This run uses the IHP SG13G2 PDK with a modified .lib file. The gates' delay, capacitance and power values were changed, so the results differ from those of the original IHP SG13G2. The other PDK files (.lef, .gds, wire RC) are unchanged.

### config.mk
export PLATFORM = ihp-sg13g2
export DESIGN_NAME = cali_ram_arbiter
export DESIGN_NICKNAME = d
export VERILOG_FILES = /design/src/rtl/cali_ram_arbiter.sv
export SDC_FILE = /design/constraint.sdc
export NUM_CORES = 1
export LEC_CHECK = 0
export ABC_AREA = 1
export BUFFER_PORTS_ARGS = -buffer_cell sg13g2_buf_4
export CAP_MARGIN = 0
export CORE_MARGIN = 20
export CORE_UTILIZATION = 35
export DETAILED_ROUTE_END_ITERATION = 7
export HOLD_SLACK_MARGIN = 0.06
export LIB_FILES = /design/modified/sg13g2_stdcell_typ_1p20V_25C.lib
export PLACE_DENSITY = 0.67
export SLEW_MARGIN = 10
export SYNTH_ARGS = -nofsm -noshare
export SYNTH_HDL_FRONTEND = slang
export SYNTH_SLANG_ARGS = --single-unit
### constraint.sdc
create_clock -name clk -period 0.9 [get_ports clk]
set_input_delay 0.18 -clock clk [delete_from_list [all_inputs] [get_ports clk]]
set_output_delay 0.18 -clock clk [all_outputs]
set_load 0.005 [all_outputs]
### src/rtl/cali_ram_arbiter.sv
`default_nettype none
// +----------------------------------------------------------------------------+
// | cali_ram_arbiter: shares one calibration RAM between the datapath reader   |
// | and a host shadow-bank port; bank swaps are deferred to frame gaps.        |
// | Revision: 1.0                                                              |
// +----------------------------------------------------------------------------+
module cali_ram_arbiter #(
   parameter int ADDR_W        = 9,
   parameter int DATA_W        = 16,
   parameter int FRAME_TIMEOUT = 4096
) (
   input  logic              clk,
   input  logic              rst,
   input  logic [ADDR_W-1:0] algo_address,
   input  logic              algo_clken,
   output logic [DATA_W-1:0] algo_cali_fac,
   input  logic              st_valid,
   input  logic              st_ready,
   input  logic              st_sop,
   input  logic              st_eop,
   input  logic [ADDR_W-1:0] avs_address,
   input  logic              avs_read,
   input  logic              avs_write,
   input  logic [DATA_W-1:0] avs_writedata,
   output logic [DATA_W-1:0] avs_readdata,
   output logic              avs_readdatavalid,
   output logic              avs_waitrequest,
   input  logic              swap_req,
   output logic              swap_pending,
   output logic              active_bank,
   output logic [ADDR_W:0]   ram_address,
   output logic              ram_wren,
   output logic              ram_clken,
   output logic [DATA_W-1:0] ram_wrdata,
   input  logic [DATA_W-1:0] ram_q
);

   localparam int TMR_W = ($clog2(FRAME_TIMEOUT) < 1) ? 1 : $clog2(FRAME_TIMEOUT);
   localparam logic [TMR_W-1:0] TMR_LAST = TMR_W'(FRAME_TIMEOUT - 1);

   typedef enum logic [0:0] {
      IDLE  = 1'b0,
      FRAME = 1'b1
   } state_t;

   state_t            state_q, state_d;
   logic [TMR_W-1:0]  tmr_q, tmr_d;
   logic              bank_q, bank_d;
   logic              pend_q, pend_d;
   logic              algo_rd_q, host_rd_q;
   logic              host_rd_d;
   logic [DATA_W-1:0] algo_hold_q, host_hold_q;

   logic beat, apply, algo_grant, host_grant;

   assign beat = st_valid & st_ready;

   always_comb begin
      state_d = state_q;
      tmr_d   = tmr_q;
      case (state_q)
         IDLE: begin
            tmr_d = '0;
            if (beat && st_sop && !st_eop) state_d = FRAME;
         end
         FRAME: begin
            if (beat) begin
               tmr_d = '0;
               if (st_eop) state_d = IDLE;
            end else if (tmr_q == TMR_LAST) begin
               tmr_d   = '0;
               state_d = IDLE;
            end else begin
               tmr_d = tmr_q + 1'b1;
            end
         end
         default: begin
            state_d = IDLE;
            tmr_d   = '0;
         end
      endcase
   end

   // A swap waits for a frame gap that is not starting a new frame and has no datapath read.
   assign apply     = pend_q & (state_q == IDLE) & ~(beat & st_sop) & ~algo_clken;
   assign pend_d    = (pend_q & ~apply) | swap_req;
   assign bank_d    = bank_q ^ apply;
   assign host_rd_d = ~algo_clken & avs_read & ~avs_write;

   always_ff @(posedge clk or negedge rst) begin
      if (!rst) begin
         state_q     <= IDLE;
         tmr_q       <= '0;
         bank_q      <= 1'b0;
         pend_q      <= 1'b0;
         algo_rd_q   <= 1'b0;
         host_rd_q   <= 1'b0;
         algo_hold_q <= '0;
         host_hold_q <= '0;
      end else begin
         state_q   <= state_d;
         tmr_q     <= tmr_d;
         bank_q    <= bank_d;
         pend_q    <= pend_d;
         algo_rd_q <= algo_clken;
         host_rd_q <= host_rd_d;
         if (algo_rd_q) algo_hold_q <= ram_q;
         if (host_rd_q) host_hold_q <= ram_q;
      end
   end

   // Grants are gated by reset so every RAM-side output is quiet while held in reset.
   assign algo_grant = rst & algo_clken;
   assign host_grant = rst & ~algo_clken & (avs_read | avs_write);

   assign ram_clken   = algo_grant | host_grant;
   assign ram_wren    = host_grant & avs_write;
   assign ram_wrdata  = ram_wren ? avs_writedata : '0;
   assign ram_address = algo_grant ? {bank_q, algo_address} :
                        host_grant ? {~bank_q, avs_address} : '0;

   assign avs_waitrequest   = ~rst | algo_clken;
   assign avs_readdatavalid = host_rd_q;
   assign avs_readdata      = host_rd_q ? ram_q : host_hold_q;
   assign algo_cali_fac     = algo_rd_q ? ram_q : algo_hold_q;
   assign swap_pending      = pend_q;
   assign active_bank       = bank_q;

endmodule
`default_nettype wire

### ihp-sg13g2_excerpts/config.mk
# From ihp-sg13g2/config.mk (excerpt)
# The design's config.mk overrides what is set with ?=.
export DONT_USE_CELLS += \
sg13g2_lgcp_1 \
sg13g2_sighold \
sg13g2_slgcp_1 \
sg13g2_dfrbp_2
export IO_PLACER_V ?= Metal2
export IO_PLACER_H ?= Metal3
export CORE_MARGIN ?= 17.5
export PLACE_DENSITY ?= 0.65
export MIN_ROUTING_LAYER    ?= Metal2
export MAX_ROUTING_LAYER    ?= Metal5
### ihp-sg13g2_excerpts/tech.lef
# From ihp-sg13g2/lef/sg13g2_tech.lef (excerpt)
LAYER Metal1
  TYPE ROUTING ;
  DIRECTION HORIZONTAL ;
  PITCH 0.42 ;
  WIDTH 0.16 ;
END Metal1
LAYER Metal2
  TYPE ROUTING ;
  DIRECTION VERTICAL ;
  PITCH 0.48 ;
  WIDTH 0.20 ;
END Metal2
LAYER Metal3
  TYPE ROUTING ;
  DIRECTION HORIZONTAL ;
  PITCH 0.42 ;
  WIDTH 0.20 ;
END Metal3
LAYER Metal4
  TYPE ROUTING ;
  DIRECTION VERTICAL ;
  PITCH 0.48 ;
  WIDTH 0.20 ;
END Metal4
LAYER Metal5
  TYPE ROUTING ;
  DIRECTION HORIZONTAL ;
  PITCH 0.42 ;
  WIDTH 0.20 ;
END Metal5
# From ihp-sg13g2/lef/sg13g2_stdcell.lef (excerpt)
SITE CoreSite
  CLASS CORE ;
  SIZE 0.48 BY 3.78 ;
END CoreSite
### ihp-sg13g2_excerpts/setRC.tcl
# From ihp-sg13g2/setRC.tcl (excerpt)
# Resistance in kohm and capacitance in pF, per um of wire. Final timing uses extracted values instead.
set_layer_rc -layer Metal2 -resistance 2.53519E-03 -capacitance 1.69121E-04
set_layer_rc -layer Metal3 -resistance 1.54329E-03 -capacitance 1.82832E-04
set_layer_rc -layer Metal4 -resistance 6.31424E-04 -capacitance 1.66454E-04
set_layer_rc -layer Metal5 -resistance 6.84051E-04 -capacitance 8.57431E-05
set_wire_rc -signal -resistance 2.07259E-03 -capacitance 1.73072E-04
set_wire_rc -clock -resistance 2.48603E-03 -capacitance 1.44812E-04
### ihp-sg13g2_excerpts/modified/cells.lib
/* modified .lib: these are not the original PDK's values */
/* An excerpt, not the whole library; the values are the modified ones that the flow read. It holds,
   for a selection of cell families, the type with the most total area after synthesis (run 1). It
   also covers part of the worst setup path after synthesis (run 1). Some of that path's arcs have
   their delay table, with only the index points near the path's slews and loads. Further tables are
   examples, with their first few index points only. Other cells, attributes and tables are omitted.
   */
/* /design/modified/sg13g2_stdcell_typ_1p20V_25C.lib (modified) */
library (sg13g2_stdcell_typ_1p20V_25C) {
  delay_model : table_lookup;
  capacitive_load_unit (1,pf);
  leakage_power_unit : "1pW";
  time_unit : "1ns";
  voltage_unit : "1V";
  input_threshold_pct_fall : 50;
  input_threshold_pct_rise : 50;
  nom_voltage : 1.2;
  output_threshold_pct_fall : 50;
  output_threshold_pct_rise : 50;
  slew_lower_threshold_pct_fall : 20;
  slew_lower_threshold_pct_rise : 20;
  slew_upper_threshold_pct_fall : 80;
  slew_upper_threshold_pct_rise : 80;
  power_lut_template (POWER_7x7ds1) {
    variable_1 : input_transition_time;
    variable_2 : total_output_net_capacitance;
  }
  lu_table_template (TIMING_DELAY_7x7ds1) {
    variable_1 : input_net_transition;
    variable_2 : total_output_net_capacitance;
  }
  power_lut_template (passive_POWER_7x1ds1) {
    variable_1 : input_transition_time;
  }
  cell (sg13g2_a21oi_1) {
    area : 9.072;
    cell_leakage_power : 98.4502;
    pin (Y) {
      direction : "output";
      function : "!((A1*A2)+B1)";
      timing () {
        related_pin : "A1";
        timing_sense : negative_unate;
        timing_type : combinational;
        cell_rise (TIMING_DELAY_7x7ds1) {
          index_1 ("0.0186, 0.0966");
          index_2 ("0.001, 0.0234");
          values ( \
            "0.0248624, 0.0947126", \
            "0.0385033, 0.111916" \
          );
        }
      }
      internal_power () {
        related_pin : "B1";
        rise_power (POWER_7x7ds1) {
          index_1 ("0.0186, 0.0966, 0.174");
          index_2 ("0.001, 0.0234");
          values ( \
            "0.00238116, 0.00285625", \
            "0.00231805, 0.00259201", \
            "0.00248156, 0.00251073" \
          );
        }
      }
    }
    pin (A1) {
      direction : "input";
      capacitance : 0.00265225;
      rise_capacitance : 0.00262761;
      fall_capacitance : 0.00267689;
    }
    pin (A2) {
      direction : "input";
      capacitance : 0.00268355;
      rise_capacitance : 0.00272432;
      fall_capacitance : 0.00264278;
    }
    pin (B1) {
      direction : "input";
      capacitance : 0.0025329;
      rise_capacitance : 0.00259494;
      fall_capacitance : 0.00247086;
    }
  }
  cell (sg13g2_buf_1) {
    area : 7.2576;
    cell_leakage_power : 88.2536;
    pin (X) {
      direction : "output";
      function : "A";
      timing () {
        related_pin : "A";
        timing_sense : positive_unate;
        timing_type : combinational;
        cell_fall (TIMING_DELAY_7x7ds1) {
          index_1 ("0.0966, 0.174");
          index_2 ("0.0234, 0.039, 0.0648");
          values ( \
            "0.122237, 0.152293, 0.201691", \
            "0.140579, 0.170729, 0.220259" \
          );
        }
      }
    }
    pin (A) {
      direction : "input";
      capacitance : 0.00210495;
      rise_capacitance : 0.00213224;
      fall_capacitance : 0.00207767;
    }
  }
  cell (sg13g2_dfrbpq_1) {
    area : 48.9888;
    cell_leakage_power : 306.31;
    pin (Q) {
      direction : "output";
      function : "IQ";
      timing () {
        related_pin : "CLK";
        timing_sense : non_unate;
        timing_type : rising_edge;
        cell_rise (TIMING_DELAY_7x7ds1) {
          index_1 ("0.0186, 0.0966");
          index_2 ("0.001, 0.0234, 0.039");
          values ( \
            "0.117234, 0.166167, 0.198654", \
            "0.145412, 0.194776, 0.227351" \
          );
        }
      }
    }
    pin (CLK) {
      direction : "input";
      capacitance : 0.00243732;
      rise_capacitance : 0.00261303;
      fall_capacitance : 0.00223232;
      internal_power () {
        rise_power (passive_POWER_7x1ds1) {
          index_1 ("0.0186, 0.0966, 0.174");
          values ( \
            "0.0142504, 0.013752, 0.0137861" \
          );
        }
      }
    }
    pin (D) {
      direction : "input";
      capacitance : 0.00124927;
      rise_capacitance : 0.00124039;
      fall_capacitance : 0.00125815;
    }
    pin (RESET_B) {
      direction : "input";
      capacitance : 0.00447626;
      rise_capacitance : 0.004485;
      fall_capacitance : 0.00446897;
    }
    ff (IQ,IQN) {
      clear : "RESET_B'";
      clocked_on : "CLK";
      next_state : "D";
    }
  }
  cell (sg13g2_inv_1) {
    area : 5.4432;
    cell_leakage_power : 51.0326;
    pin (Y) {
      direction : "output";
      function : "!(A)";
      timing () {
        related_pin : "A";
        timing_sense : negative_unate;
        timing_type : combinational;
        cell_rise (TIMING_DELAY_7x7ds1) {
          index_1 ("0.0186, 0.0966");
          index_2 ("0.001, 0.0234");
          values ( \
            "0.0152179, 0.0628237", \
            "0.0294767, 0.0942605" \
          );
        }
      }
    }
    pin (A) {
      direction : "input";
      capacitance : 0.00209324;
      rise_capacitance : 0.00213102;
      fall_capacitance : 0.00205547;
    }
  }
  cell (sg13g2_nand2_1) {
    area : 7.2576;
    cell_leakage_power : 35.7481;
    pin (Y) {
      direction : "output";
      function : "!(A*B)";
      timing () {
        related_pin : "A";
        timing_sense : negative_unate;
        timing_type : combinational;
        cell_fall (TIMING_DELAY_7x7ds1) {
          index_1 ("0.0186, 0.0966");
          index_2 ("0.001, 0.0234");
          values ( \
            "0.0259284, 0.106762", \
            "0.0455208, 0.142415" \
          );
        }
      }
    }
    pin (A) {
      direction : "input";
      capacitance : 0.00305909;
      rise_capacitance : 0.0031033;
      fall_capacitance : 0.00301487;
    }
    pin (B) {
      direction : "input";
      capacitance : 0.00315681;
      rise_capacitance : 0.00328179;
      fall_capacitance : 0.00303181;
    }
  }
  cell (sg13g2_nor2_1) {
    area : 7.2576;
    cell_leakage_power : 77.1189;
    pin (Y) {
      direction : "output";
      function : "!(A+B)";
      internal_power () {
        related_pin : "B";
        rise_power (POWER_7x7ds1) {
          index_1 ("0.0186, 0.0966");
          index_2 ("0.001, 0.0234, 0.039");
          values ( \
            "0.00231879, 0.0027525, 0.0027551", \
            "0.0022322, 0.00248956, 0.00252643" \
          );
        }
      }
    }
    pin (A) {
      direction : "input";
      capacitance : 0.00310149;
      rise_capacitance : 0.00307242;
      fall_capacitance : 0.00313056;
    }
    pin (B) {
      direction : "input";
      capacitance : 0.00297744;
      rise_capacitance : 0.00305263;
      fall_capacitance : 0.00290225;
    }
  }
  cell (sg13g2_nor2b_1) {
    area : 9.072;
    pin (Y) {
      direction : "output";
      function : "!(A+!B_N)";
      timing () {
        related_pin : "A";
        timing_sense : negative_unate;
        timing_type : combinational;
        cell_rise (TIMING_DELAY_7x7ds1) {
          index_1 ("0.0186, 0.0966");
          index_2 ("0.001, 0.0234");
          values ( \
            "0.0324962, 0.154641", \
            "0.0535938, 0.187091" \
          );
        }
      }
    }
    pin (A) {
      direction : "input";
      capacitance : 0.00298195;
      rise_capacitance : 0.00305733;
      fall_capacitance : 0.00290657;
    }
    pin (B_N) {
      direction : "input";
      capacitance : 0.00231125;
      rise_capacitance : 0.00234205;
      fall_capacitance : 0.00228045;
    }
  }
  cell (sg13g2_o21ai_1) {
    area : 9.072;
    cell_leakage_power : 59.5208;
    pin (Y) {
      direction : "output";
      function : "!((A1+A2)*B1)";
      timing () {
        related_pin : "A1";
        timing_sense : negative_unate;
        timing_type : combinational;
        cell_rise (TIMING_DELAY_7x7ds1) {
          index_1 ("0.0186, 0.0966, 0.174");
          index_2 ("0.001, 0.0234");
          values ( \
            "0.051468, 0.172193", \
            "0.0734182, 0.197145", \
            "0.0876907, 0.218499" \
          );
        }
      }
    }
    pin (A1) {
      direction : "input";
      capacitance : 0.00313554;
      rise_capacitance : 0.00322169;
      fall_capacitance : 0.0030494;
    }
    pin (A2) {
      direction : "input";
      capacitance : 0.00310676;
      rise_capacitance : 0.00328061;
      fall_capacitance : 0.0029329;
    }
    pin (B1) {
      direction : "input";
      capacitance : 0.00298496;
      rise_capacitance : 0.00306865;
      fall_capacitance : 0.00290127;
    }
  }
  cell (sg13g2_xor2_1) {
    area : 14.5152;
    cell_leakage_power : 81.3195;
    pin (X) {
      direction : "output";
      function : "(A^B)";
      timing () {
        related_pin : "A";
        timing_sense : non_unate;
        timing_type : combinational;
        cell_rise (TIMING_DELAY_7x7ds1) {
          index_1 ("0.0186, 0.0966");
          index_2 ("0.001, 0.0234");
          values ( \
            "0.0452192, 0.146814", \
            "0.0672515, 0.172301" \
          );
        }
      }
    }
    pin (A) {
      direction : "input";
      capacitance : 0.00471112;
      rise_capacitance : 0.00476719;
      fall_capacitance : 0.00465504;
    }
    pin (B) {
      direction : "input";
      capacitance : 0.0042112;
      rise_capacitance : 0.00427775;
      fall_capacitance : 0.00414465;
    }
  }
}
The following results are with the modified .lib, not the original.
The excerpt's cells in the synthesized netlist (run 1) --
Instances and area:
- dfrbpq_1 | count 49, total area 2400.5 um^2
- nor2_1 | count 45, total area 326.6 um^2
- a21oi_1 | count 35, total area 317.5 um^2
- inv_1 | count 46, total area 250.4 um^2
- nor2b_1 | count 17, total area 154.2 um^2
- buf_1 | count 9, total area 65.3 um^2
- nand2_1 | count 8, total area 58.1 um^2
- o21ai_1 | count 4, total area 36.3 um^2
- xor2_1 | count 1, total area 14.5 um^2
- other types (10) | count 31, total area 328.1 um^2
- total | count 245, total area 3951.4 um^2

Slew, load and delay along the worst setup path after synthesis (run 1) --
Ideal clock, no wire load.
Start of the path: path type input to output, arrival at the input port 0.1800 ns
Arcs:
- inv_1 | timing arc A -> Y, edge in and out fall -> rise, input slew 0.0000 ns, load capacitance 0.0064 pF, cell delay 0.0223 ns
- nand2_1 | timing arc A -> Y, edge in and out rise -> fall, input slew 0.0225 ns, load capacitance 0.0071 pF, cell delay 0.0490 ns
- inv_1 | timing arc A -> Y, edge in and out fall -> rise, input slew 0.0450 ns, load capacitance 0.0062 pF, cell delay 0.0324 ns
- nand2_1 | timing arc A -> Y, edge in and out rise -> fall, input slew 0.0282 ns, load capacitance 0.0224 pF, cell delay 0.1075 ns
- buf_1 | timing arc A -> X, edge in and out fall -> fall, input slew 0.1165 ns, load capacitance 0.0282 pF, cell delay 0.1362 ns
- nor2b_1 | timing arc A -> Y, edge in and out fall -> rise, input slew 0.0816 ns, load capacitance 0.0050 pF, cell delay 0.0730 ns
At the end point: arrival time 0.6004 ns, required time 0.7200 ns, path slack 0.1196 ns

The following results are with the modified .lib, not the original.
==> metrics.cfg, run 1 <==
[run_status]
status=finished, final reports clean

[detailed_routing]
post_drt_wl_per_cell_um=23.7
wl_metal3_mm=3.98
wl_metal2_mm=5.65
wl_metal4_um=1
first_iter_violations=53
via_per_inst=4.90
vias=1990
drcViolationCount=0
dr.pass1.iters=4
routed_wl_mm=9.63
ant_nets=0

[clock_tree]
cts-root-buf=buf_4
cts.sinks=49
clk_pin_slew_ns=0.04
cts_tree=done
hold_buffers=0
clock_latency_ns=0.19
htreeDepth=3
cts_buffers=9
cts_buffer_depth=2

[synth]
synth_nets=305
syn_inst=245
ys_ff_latch=49
netlist_area_um2=3950
yosys_warnings=1
syn_avg_cell_area_um2=16.1
synth_cell_type_count=19
synth_seq_area_share_pct=60.7

[pwr]
switchingPower_mw=0.807
max-vdd-ir-drop_mv=9.60
intPower_mw=5.59
pwr_density_cell_nw_per_um2=1040
pwr-share-clk_pct=19.0
comb_power_share_pct=16.0
switching_share_pct=12.6
pwr-share-seq_pct=65.0
leakage_nw=265

[global_route]
antenna_found_initial=0
grt_pass1_wl_mm=14.7
grt_pass1_vias=2084
grt_util_all_layers_pct=6.22
grt_max_degree=9
overflow=0

[floorplanning]
dieArea_um2=21400
num_rows=27
start_util_pct=36.5
pin_count=124
fp.dieH_um=146
die_w_um=146
num_tap_cells=0
coreArea_um2=10800

[critical_path]
path_buf_inv=1
worst_ep_arrival_time_ns=0.94
cpPeakStageDelay_ns=0.14
cpLargestDelayFamily=simple AND/OR/NAND/NOR gates
critPathLaunchType=register
crit_chain=nand2_2, nor3_2, nand4_1, nor2b_2, nand4_1, buf_2, a21oi_2, nand2_2
crit_required_ns=1.01
critPathSlowestCell=dfrbpq_2
end_kind=register
crit_type=register to register
cp_max_fo=4

[finish]
layout_commonest_cell=buf_4
syn2layout_area_growth_pct=56.3
num-nets-final=461
antennaDiodeCount=0
most-common-layout-cells=buf_4, inv_1, nor2_1
final_cells=406
drive_above_1_share_pct=40.9

[job]
cap_violations=0

[timing]
hold_violations=0
whs_ns=0.111
rsz0062_at_grt=true
period_share_pct=93.2
fin_crit_ns=0.839
drv_fanout=0
slew_headroom_pct=93.4
maxSlewViolCount=0
fmax_ghz=1.19
worst_slack_ns=0.0611
skew_ns=0.00438
worst_slew_pin_slew_ns=0.165
finalSetupViolCount=0

[place]
dp_hpwl_mm=8.38
finalWeightedCongestion=0.575
io_buffers=123
pre_cts_slack_ns=-0.00291
place_inst=387

[hold_path]
hold_path_class=input pin to register

-- final timing paths --
path	start	end	slack, ns	cells after the start
worst max-delay path	tmr_q[1]$_DFF_PN0_	state_q$_DFF_PN0_	0.06	8
worst min-delay path	swap_req	swap_pending$_DFF_PN0_	0.11	3
worst max register to register	tmr_q[1]$_DFF_PN0_	state_q$_DFF_PN0_	0.06	8
worst min register to register	tmr_q[11]$_DFF_PN0_	tmr_q[11]$_DFF_PN0_	0.20	2
max in group asynchronous	rst	algo_hold_q[0]$_DFF_PN0_	0.27	4
min in group asynchronous	rst	algo_rd_q$_DFF_PN0_	0.26	2
-- final cells by class --
| class | count | area (um2) |
|---|---|---|
| Fill cell | 601 | 4650 |
| Sequential cell | 49 | 2410 |
| Clock buffer | 16 | 194 |
| Timing Repair Buffer | 154 | 2080 |
| Inverter | 46 | 250 |
| Multi-Input combinational cell | 141 | 1240 |
-- registers in the layout, summed over array words and instances (netlist names) --
| signal | count |
|---|---|
| host_hold_q | 16 |
| algo_rd_q | 1 |
| state_q | 1 |
| tmr_q | 12 |
| algo_hold_q | 16 |
| swap_pending | 1 |
| avs_readdatavalid | 1 |
| active_bank | 1 |
-- worst register-to-register path, stage by stage (launching register included) --
cell,delay (ns)
dfrbpq_2,0.14
nand2_2,0.05
nor3_2,0.07
nand4_1,0.13
nor2b_2,0.10
nand4_1,0.09
buf_2,0.09
a21oi_2,0.05
nand2_2,0.03
-- cells by family after synthesis --
| logic type | share of synthesized area, % |
|---|---|
| xor+xnor | 0.367 |
| compound gates | 11.8 |
| simple gates | 19.1 |
| buf+inv | 7.99 |
| flops | 60.7 |
-- synth_stat cells --
library cell	number	area (um2)
a21oi_1	35	318
a21oi_2	1	14.5
a22oi_1	9	97.6
buf_1	9	65.3
dfrbpq_1	49	2400
inv_1	46	250
nand2_1	8	58.1
nand2_2	3	32.7
nand2b_1	1	9.07
nand3_1	1	9.07
nand4_1	2	21.8
nor2_1	45	327
nor2_2	1	10.9
nor2b_1	17	154
nor2b_2	2	25.4
nor3_1	10	90.7
nor3_2	1	16.3
o21ai_1	4	36.3
xor2_1	1	14.5
-- stage by stage --
stage	setup TNS [ns]	utilization [%]	total power [mW]	instance area [um2]
3_5_place_dp	-0.00458	54.5	5.20	5900
2_1_floorplan	0	-	4.42	3950
5_1_grt	-0.0293	57.1	6.59	6180
3_3_place_gp	0	54.5	5.18	5900
6_report	0	57.1	6.40	6180
4_1_cts	0	56.4	6.41	6100
-- layer usage --
layer / up-vias / part of all wire [%] / GRT usage (%)
Metal1: 1127 / - / -
Metal2: 861 / 59 / 16.5
Metal3: 2 / 41 / 9.31
Metal4: 0 / 0.010 / 0
Metal5: - / 0 / 0
-- repair_timing --
action,4_1_cts,5_1_grt
endpoints found under the setup margin,21,45
resized for setup,5,15
setup buffers,0,3
-- power groups by stage --
stage | logic, mW | registers, mW | clock network (mW)
6_report | 1.02 | 4.16 | 1.22
5_1_grt | 1.11 | 4.17 | 1.32
4_1_cts | 1.02 | 4.15 | 1.24
3_5_place_dp | 1.01 | 4.19 | 0
3_3_place_gp | 1.00 | 4.18 | 0
2_1_floorplan | 0.250 | 4.17 | 0
(Power assumes the default switching activity.)
==> run 2, diff against run 1 <==
--- a/config.mk
+++ b/config.mk
@@ -5,7 +5,7 @@
 export SDC_FILE = /design/constraint.sdc
 export NUM_CORES = 1
 export LEC_CHECK = 0
-export ABC_AREA = 1
+export ABC_AREA = 0
 export BUFFER_PORTS_ARGS = -buffer_cell sg13g2_buf_4
 export CAP_MARGIN = 0
 export CORE_MARGIN = 20
@@ -13,7 +13,7 @@
 export DETAILED_ROUTE_END_ITERATION = 7
 export HOLD_SLACK_MARGIN = 0.06
 export LIB_FILES = /design/modified/sg13g2_stdcell_typ_1p20V_25C.lib
-export PLACE_DENSITY = 0.67
+export PLACE_DENSITY = 0.66
 export SLEW_MARGIN = 10
 export SYNTH_ARGS = -nofsm -noshare
 export SYNTH_HDL_FRONTEND = slang
The following results are with the modified .lib, not the original.
==> metrics.cfg, run 2 <==
[timing]
maxSlewViolCount=0  ; unchanged
worst_slew_pin_slew_ns=0.184  ; was 0.165 ns
slew_headroom_pct=92.7  ; was 93.4%
hold_violations=0  ; unchanged
fin_crit_ns=0.862  ; was 0.839 ns
period_share_pct=95.8  ; was 93.2%
tns_ns=0  ; unchanged
rsz0062_at_grt=true  ; unchanged
finalSetupViolCount=0  ; unchanged
drv_fanout=0  ; unchanged
skew_ns=0.00412  ; was 0.00438 ns
fmax_ghz=1.16  ; was 1.19 GHz

[critical_path]
end_kind=output port  ; was register
timing.rr.start=tmr_q[0]$_DFF_PN0_  ; was tmr_q[1]$_DFF_PN0_
crit_required_ns=0.72  ; was 1.01 ns
rrSetupSlack_ns=0.08  ; was 0.06 ns
worst_ep_arrival_time_ns=0.68  ; was 0.94 ns
crit_type=input pin to output port  ; was register to register
rr_worst_depth=4  ; was 8
worst_r2r_endpoint=tmr_q[11]$_DFF_PN0_  ; was state_q$_DFF_PN0_
critPathLaunchType=input pin  ; was register
cp_max_fo=8  ; was 4

[hold_path]
hold_depth=2  ; was 3
min_to=state_q$_DFF_PN0_  ; was swap_pending$_DFF_PN0_
hold_path_class=input pin to register  ; unchanged
hp-start=st_eop  ; was swap_req

[clock_tree]
clk_pin_slew_ns=0.04  ; about the same
cts_tree=done  ; unchanged
cts-root-buf=buf_4  ; unchanged
htreeDepth=3  ; unchanged
cts_buffers=9  ; unchanged
clock_latency_ns=0.19  ; about the same
cts.sinks=49  ; unchanged
cts_buffer_depth=2  ; unchanged

[detailed_routing]
routed_wl_mm=10.0  ; was 9.63 mm
ant_nets=0  ; unchanged
wl_metal3_mm=3.71  ; was 3.98 mm
post_drt_wl_per_cell_um=27.1  ; was 23.7 um
drcViolationCount=0  ; unchanged
wl_metal2_mm=6.21  ; was 5.65 mm
dr.pass1.iters=4  ; unchanged
first_iter_violations=78  ; was 53
top_layer=Metal4  ; unchanged
vias=1913  ; was 1990
wl_metal4_um=117  ; was 1 um
via_per_inst=5.17  ; was 4.90

[pwr]
pwr_density_cell_nw_per_um2=1040  ; about the same
leakage_nw=286  ; was 265 nW
max-vdd-ir-drop_mv=11.7  ; was 9.60 mV

[synth]
ys_ff_latch=49  ; unchanged
ys_top_cells_by_count=dfrbpq_1, mux2_1, inv_1  ; was dfrbpq_1, inv_1, nor2_1
yosysMostFrequentCell=dfrbpq_1  ; unchanged
yosys_warnings=1  ; unchanged
synth_cell_type_count=24  ; was 19
synth_area_leader_cell=dfrbpq_1  ; unchanged
synth_top_cell_area_share_pct=58.1  ; was 60.7%
synth.area.top_cells=dfrbpq_1, mux2_1, and2_1, nor3_1, o21ai_1  ; was dfrbpq_1, nor2_1, a21oi_1, inv_1, nor2b_1
synth_seq_area_share_pct=58.1  ; was 60.7%
synth_flop_cell=dfrbpq_1  ; unchanged
netlist_area_um2=4130  ; was 3950 um2
synth_nets=267  ; was 305
syn_inst=207  ; was 245
syn_avg_cell_area_um2=19.9  ; was 16.1 um2

[global_route]
overflow=0  ; unchanged
grt_max_degree=9  ; unchanged
grt_pass1_wl_mm=14.9  ; was 14.7 mm
antenna_found_initial=0  ; unchanged
grt_pass1_vias=2068  ; was 2084
grt_util_all_layers_pct=6.23  ; was 6.22%

[finish]
layout_commonest_cell=buf_4  ; unchanged
antennaDiodeCount=0  ; unchanged
drive_above_1_share_pct=42.4  ; was 40.9%
top_regs=algo_hold_q: 16 flops, host_hold_q: 16 flops, tmr_q: 12 flops  ; unchanged
nFillCells=624  ; was 601
syn2layout_area_growth_pct=54.4  ; was 56.3%
num-nets-final=425  ; was 461
most-common-layout-cells=buf_4, dfrbpq_1, mux2_1  ; was buf_4, inv_1, nor2_1
final_util_pct=55.8  ; was 57.1%

[run_status]
status=finished, final reports clean  ; unchanged

[floorplanning]
pin_count=124  ; unchanged
coreArea_um2=11400  ; was 10800 um2
num_rows=28  ; was 27
fp.dieH_um=149  ; was 146 um
num_tap_cells=0  ; unchanged
start_util_pct=36.1  ; was 36.5%
die_w_um=149  ; was 146 um
dieArea_um2=22100  ; was 21400 um2

[job]
cap_violations=0  ; unchanged

[place]
finalWeightedCongestion=0.514  ; was 0.575
io_buffers=123  ; unchanged
dp_hpwl_mm=8.51  ; was 8.38 mm

-- run 2: cell count changes after synthesis, sizes merged, moves of 3 or more --
cell / change
a21oi: -34
nor2b: -18
nor4: +3
nor3: +4
nor2: -39
a22oi: -9
and2: +19
o21ai: +10
mux2: +37
inv: -23
-- run 2: worst max path at each step --
stage | startpoint | end | slack [ns] | cells past startpoint
after floorplan | rst | ram_wrdata[10] | 0.12 | 5
after global placement | rst | ram_wrdata[6] | -0.01 | 6
after detailed placement | rst | ram_wrdata[2] | -0.03 | 6
after CTS | algo_rd_q$_DFF_PN0_ | algo_cali_fac[4] | -0.004 | 3
after global routing | rst | ram_address[6] | -0.02 | 7
final | rst | ram_wrdata[11] | 0.04 | 6
-- run 2: through the flow --
step / instances / hold slack (ns) / setup slack, ns / power, mW / instance area [um2]
CTS: 363 / 0.0873 / -0.00359 / 6.62 / 6270
global placement: 345 / 0.214 / -0.0143 / 5.39 / 6040
finish: 370 / 0.100 / 0.0380 / 6.61 / 6380
floorplan: 207 / 0.202 / 0.125 / 4.57 / 4130
detailed placement: 345 / 0.220 / -0.0321 / 5.40 / 6040
global route: 370 / 0.0778 / -0.0237 / 6.80 / 6380
-- run 2: kinds of logic after synthesis --
| group | share of synthesized area (%) |
|---|---|
| simple gates | 14.5 |
| flops | 58.1 |
| mux | 16.3 |
| buf+inv | 5.49 |
| compound gates | 3.87 |
| xor+xnor | 1.76 |
-- run 2: timing repair --
action	4_1_cts	5_1_grt
setup endpoints to repair	34	44
setup buffers	2	7
resized for setup	6	8
hold buffers	0	0
pin swaps	0	1
-- run 2: critical path, stage by stage --
cell	delay (ns)
buf_16	0.04
nor2b_2	0.09
and2_2	0.12
buf_4	0.09
and2_1	0.09
buf_4	0.07
-- run 2: metal layers --
layer / global-route usage (%) / vias to the layer above
Metal1: - / 1053
Metal2: 16.9 / 846
Metal3: 9.00 / 14
Metal4: 0 / 0
Metal5: 0 / -
-- run 2: final cells by class --
cell class	instances	area, um2	area share (%)
clock buffers	16	194	3.04
inverters	23	125	1.96
multi-input cells	125	1510	23.7
flip-flops and latches	49	2400	37.7
repair buffers	157	2140	33.6
-- run 2: where the power goes --
group | internal (mW) | switching, mW | total [mW]
combinational | 0.869 | 0.311 | 1.18
sequential | 4.16 | 0.0614 | 4.22
clock | 0.789 | 0.427 | 1.22
==> run 3, diff against run 2 <==
--- a/config.mk
+++ b/config.mk
@@ -8,6 +8,7 @@
 export ABC_AREA = 0
 export BUFFER_PORTS_ARGS = -buffer_cell sg13g2_buf_4
 export CAP_MARGIN = 0
+export CORE_ASPECT_RATIO = 1.2
 export CORE_MARGIN = 20
 export CORE_UTILIZATION = 35
 export DETAILED_ROUTE_END_ITERATION = 7
The following results are with the modified .lib, not the original.
==> metrics.cfg, run 3 (synthesis results as in run 2) <==
[job]
cap_violations=0  ; unchanged

[timing]
fmax_ghz=1.12  ; was 1.16 GHz
rsz0062_at_grt=true  ; unchanged
drv_fanout=0  ; unchanged
slew_headroom_pct=92.8  ; was 92.7%
finalSetupViolCount=0  ; unchanged
period_share_pct=99.2  ; was 95.8%
tns_ns=0  ; unchanged
hold_violations=0  ; unchanged
skew_ns=0.00471  ; was 0.00412 ns
whs_ns=0.0879  ; was 0.100 ns
worst_slew_pin_slew_ns=0.181  ; was 0.184 ns
maxSlewViolCount=0  ; unchanged
fin_crit_ns=0.893  ; was 0.862 ns

[clock_tree]
clock_latency_ns=0.19  ; about the same
cts-root-buf=buf_4  ; unchanged
cts.sinks=49  ; unchanged
clk_pin_slew_ns=0.04  ; about the same
hold_buffers=0  ; unchanged
htreeDepth=3  ; unchanged
cts_buffers=9  ; unchanged
cts_buffer_depth=2  ; unchanged
cts_tree=done  ; unchanged

[finish]
antennaDiodeCount=0  ; unchanged
nFillCells=612  ; was 624
stdcell_area_um2=6430  ; was 6380 um2
drive_above_1_share_pct=43.6  ; was 42.4%
num-nets-final=424  ; was 425
layout_commonest_cell=buf_4  ; unchanged
top_regs=algo_hold_q: 16 flops, host_hold_q: 16 flops, tmr_q: 12 flops  ; unchanged
most-common-layout-cells=buf_4, dfrbpq_1, mux2_1  ; unchanged
syn2layout_area_growth_pct=55.6  ; was 54.4%

[detailed_routing]
first_iter_violations=73  ; was 78
dr.pass1.iters=4  ; unchanged
post_drt_wl_per_cell_um=27.9  ; was 27.1 um
drcViolationCount=0  ; unchanged
ant_nets=0  ; unchanged
via_per_inst=5.18  ; was 5.17
routed_wl_mm=10.3  ; was 10.0 mm
vias=1911  ; was 1913

[pwr]
comb_power_share_pct=17.9  ; was 17.8%
intPower_mw=5.82  ; was 5.81 mW
pwr_density_cell_nw_per_um2=1030  ; was 1040 nW/um2
switchingPower_mw=0.805  ; was 0.799 mW
leakage_nw=273  ; was 286 nW
switching_share_pct=12.1  ; about the same
max-vdd-ir-drop_mv=10.1  ; was 11.7 mV
pwr-share-clk_pct=18.4  ; about the same
power_mw=6.63  ; was 6.61 mW
pwr-share-seq_pct=63.7  ; was 63.8%

[critical_path]
path_buf_inv=4  ; was 3
rrSetupSlack_ns=0.10  ; was 0.08 ns
critPathSlowestCell=nor2b_2  ; was and2_2
worst_ep_arrival_time_ns=0.71  ; was 0.68 ns
critPathLaunchType=input pin  ; unchanged
timing.rr.start=tmr_q[0]$_DFF_PN0_  ; unchanged
end_kind=output port  ; unchanged
worst_r2r_endpoint=tmr_q[11]$_DFF_PN0_  ; unchanged
cp_max_fo=8  ; unchanged
crit_chain=buf_16, nor2b_2, buf_2, o21ai_1, buf_4, o21ai_1, buf_4  ; was buf_16, nor2b_2, and2_2, buf_4, and2_1, buf_4
cpPeakStageDelay_ns=0.10  ; was 0.12 ns
crit_type=input pin to output port  ; unchanged
cpLargestDelayFamily=buffers and inverters  ; was simple AND/OR/NAND/NOR gates
crit_required_ns=0.72  ; about the same
rr_worst_depth=4  ; unchanged

[floorplanning]
num_tap_cells=0  ; unchanged
coreArea_um2=11200  ; was 11400 um2
num_rows=30  ; was 28
dieArea_um2=22100  ; about the same
die_w_um=139  ; was 149 um
start_util_pct=36.8  ; was 36.1%
fp.dieH_um=159  ; was 149 um
pin_count=124  ; unchanged

[global_route]
overflow=0  ; unchanged
antenna_found_initial=0  ; unchanged
grt_pass1_wl_mm=15.5  ; was 14.9 mm
grt_util_all_layers_pct=6.45  ; was 6.23%
grt_pass1_vias=2105  ; was 2068
grt_max_degree=9  ; unchanged

[place]
finalWeightedCongestion=0.533  ; was 0.514
io_buffers=123  ; unchanged
dp_hpwl_mm=8.61  ; was 8.51 mm
post_dp_cell_area_um2=6070  ; was 6040 um2

[hold_path]
hold_depth=1  ; was 2
min_to=algo_rd_q$_DFF_PN0_  ; was state_q$_DFF_PN0_
hp-start=algo_clken  ; was st_eop
hold_path_class=input pin to register  ; unchanged

[run_status]
status=finished, final reports clean  ; unchanged

[run 3: changes by cell type in the layout (fill, tap and decap cells not counted)]
cell and delta:
buf_8 +5, buf_1 -4, buf_4 -4, buf_2 +2
dfrbpq_1 -1, dfrbpq_2 +1
[run 3: area by class of cell]
cell class              count  area, um2  area share [%]
inverters                  23        125            1.95
multi-input cells         125       1510            23.5
flip-flops and latches     49       2400            37.4
repair buffers            156       2190            34.1
clock buffers              16        194            3.02
[run 3: layer usage]
metal / vias up / track usage, % / wire, um
Metal2: 858 / 18.7 / 6600
Metal1: 1049 / - / -
Metal4: 0 / 0 / 7
Metal3: 4 / 8.41 / 3680
Metal5: - / 0 / 0
[run 3: worst register-to-register path, stage delays in order (launching register included)]
cell      delay (ns)
dfrbpq_1        0.17
nand4_1         0.08
buf_1           0.12
nor4_2          0.18
mux2_1          0.18
[run 3: through the flow]
| stage | instances | setup WS, ns | utilization [%] |
|---|---|---|---|
| finish | 369 | 0.00713 | 57.3 |
| global route | 369 | -0.0267 | 57.3 |
| floorplan | 207 | 0.125 | - |
| CTS | 366 | 0.0160 | 56.4 |
| global placement | 346 | -0.000136 | 54.1 |
| detailed placement | 346 | -0.0231 | 54.1 |
[run 3: power groups by stage]
| stage | Sequential (mW) | Combinational (mW) | Clock [mW] |
|---|---|---|---|
| after CTS | 4.22 | 1.18 | 1.25 |
| after detailed placement | 4.26 | 1.15 | 0 |
| after global placement | 4.26 | 1.14 | 0 |
| final | 4.22 | 1.19 | 1.22 |
| after global routing | 4.24 | 1.27 | 1.33 |
| after floorplan | 4.24 | 0.331 | 0 |
[run 3: how the worst max path moves through the flow]
stage	startpoint	end	slack, ns	cells past startpoint
5_1_grt	rst	ram_address[4]	-0.03	7
3_5_place_dp	rst	ram_address[4]	-0.02	7
4_1_cts	rst	ram_address[4]	0.02	7
2_1_floorplan	rst	ram_wrdata[10]	0.12	5
3_3_place_gp	rst	ram_wrdata[8]	-0.0001	6
6_report	rst	ram_address[4]	0.007	7
[run 3: repair_timing]
| item | 4_1_cts | 5_1_grt |
|---|---|---|
| pin swaps | 1 | 2 |
| setup buffers | 4 | 3 |
| setup endpoints to repair | 45 | 23 |
| gates resized for setup | 7 | 12 |
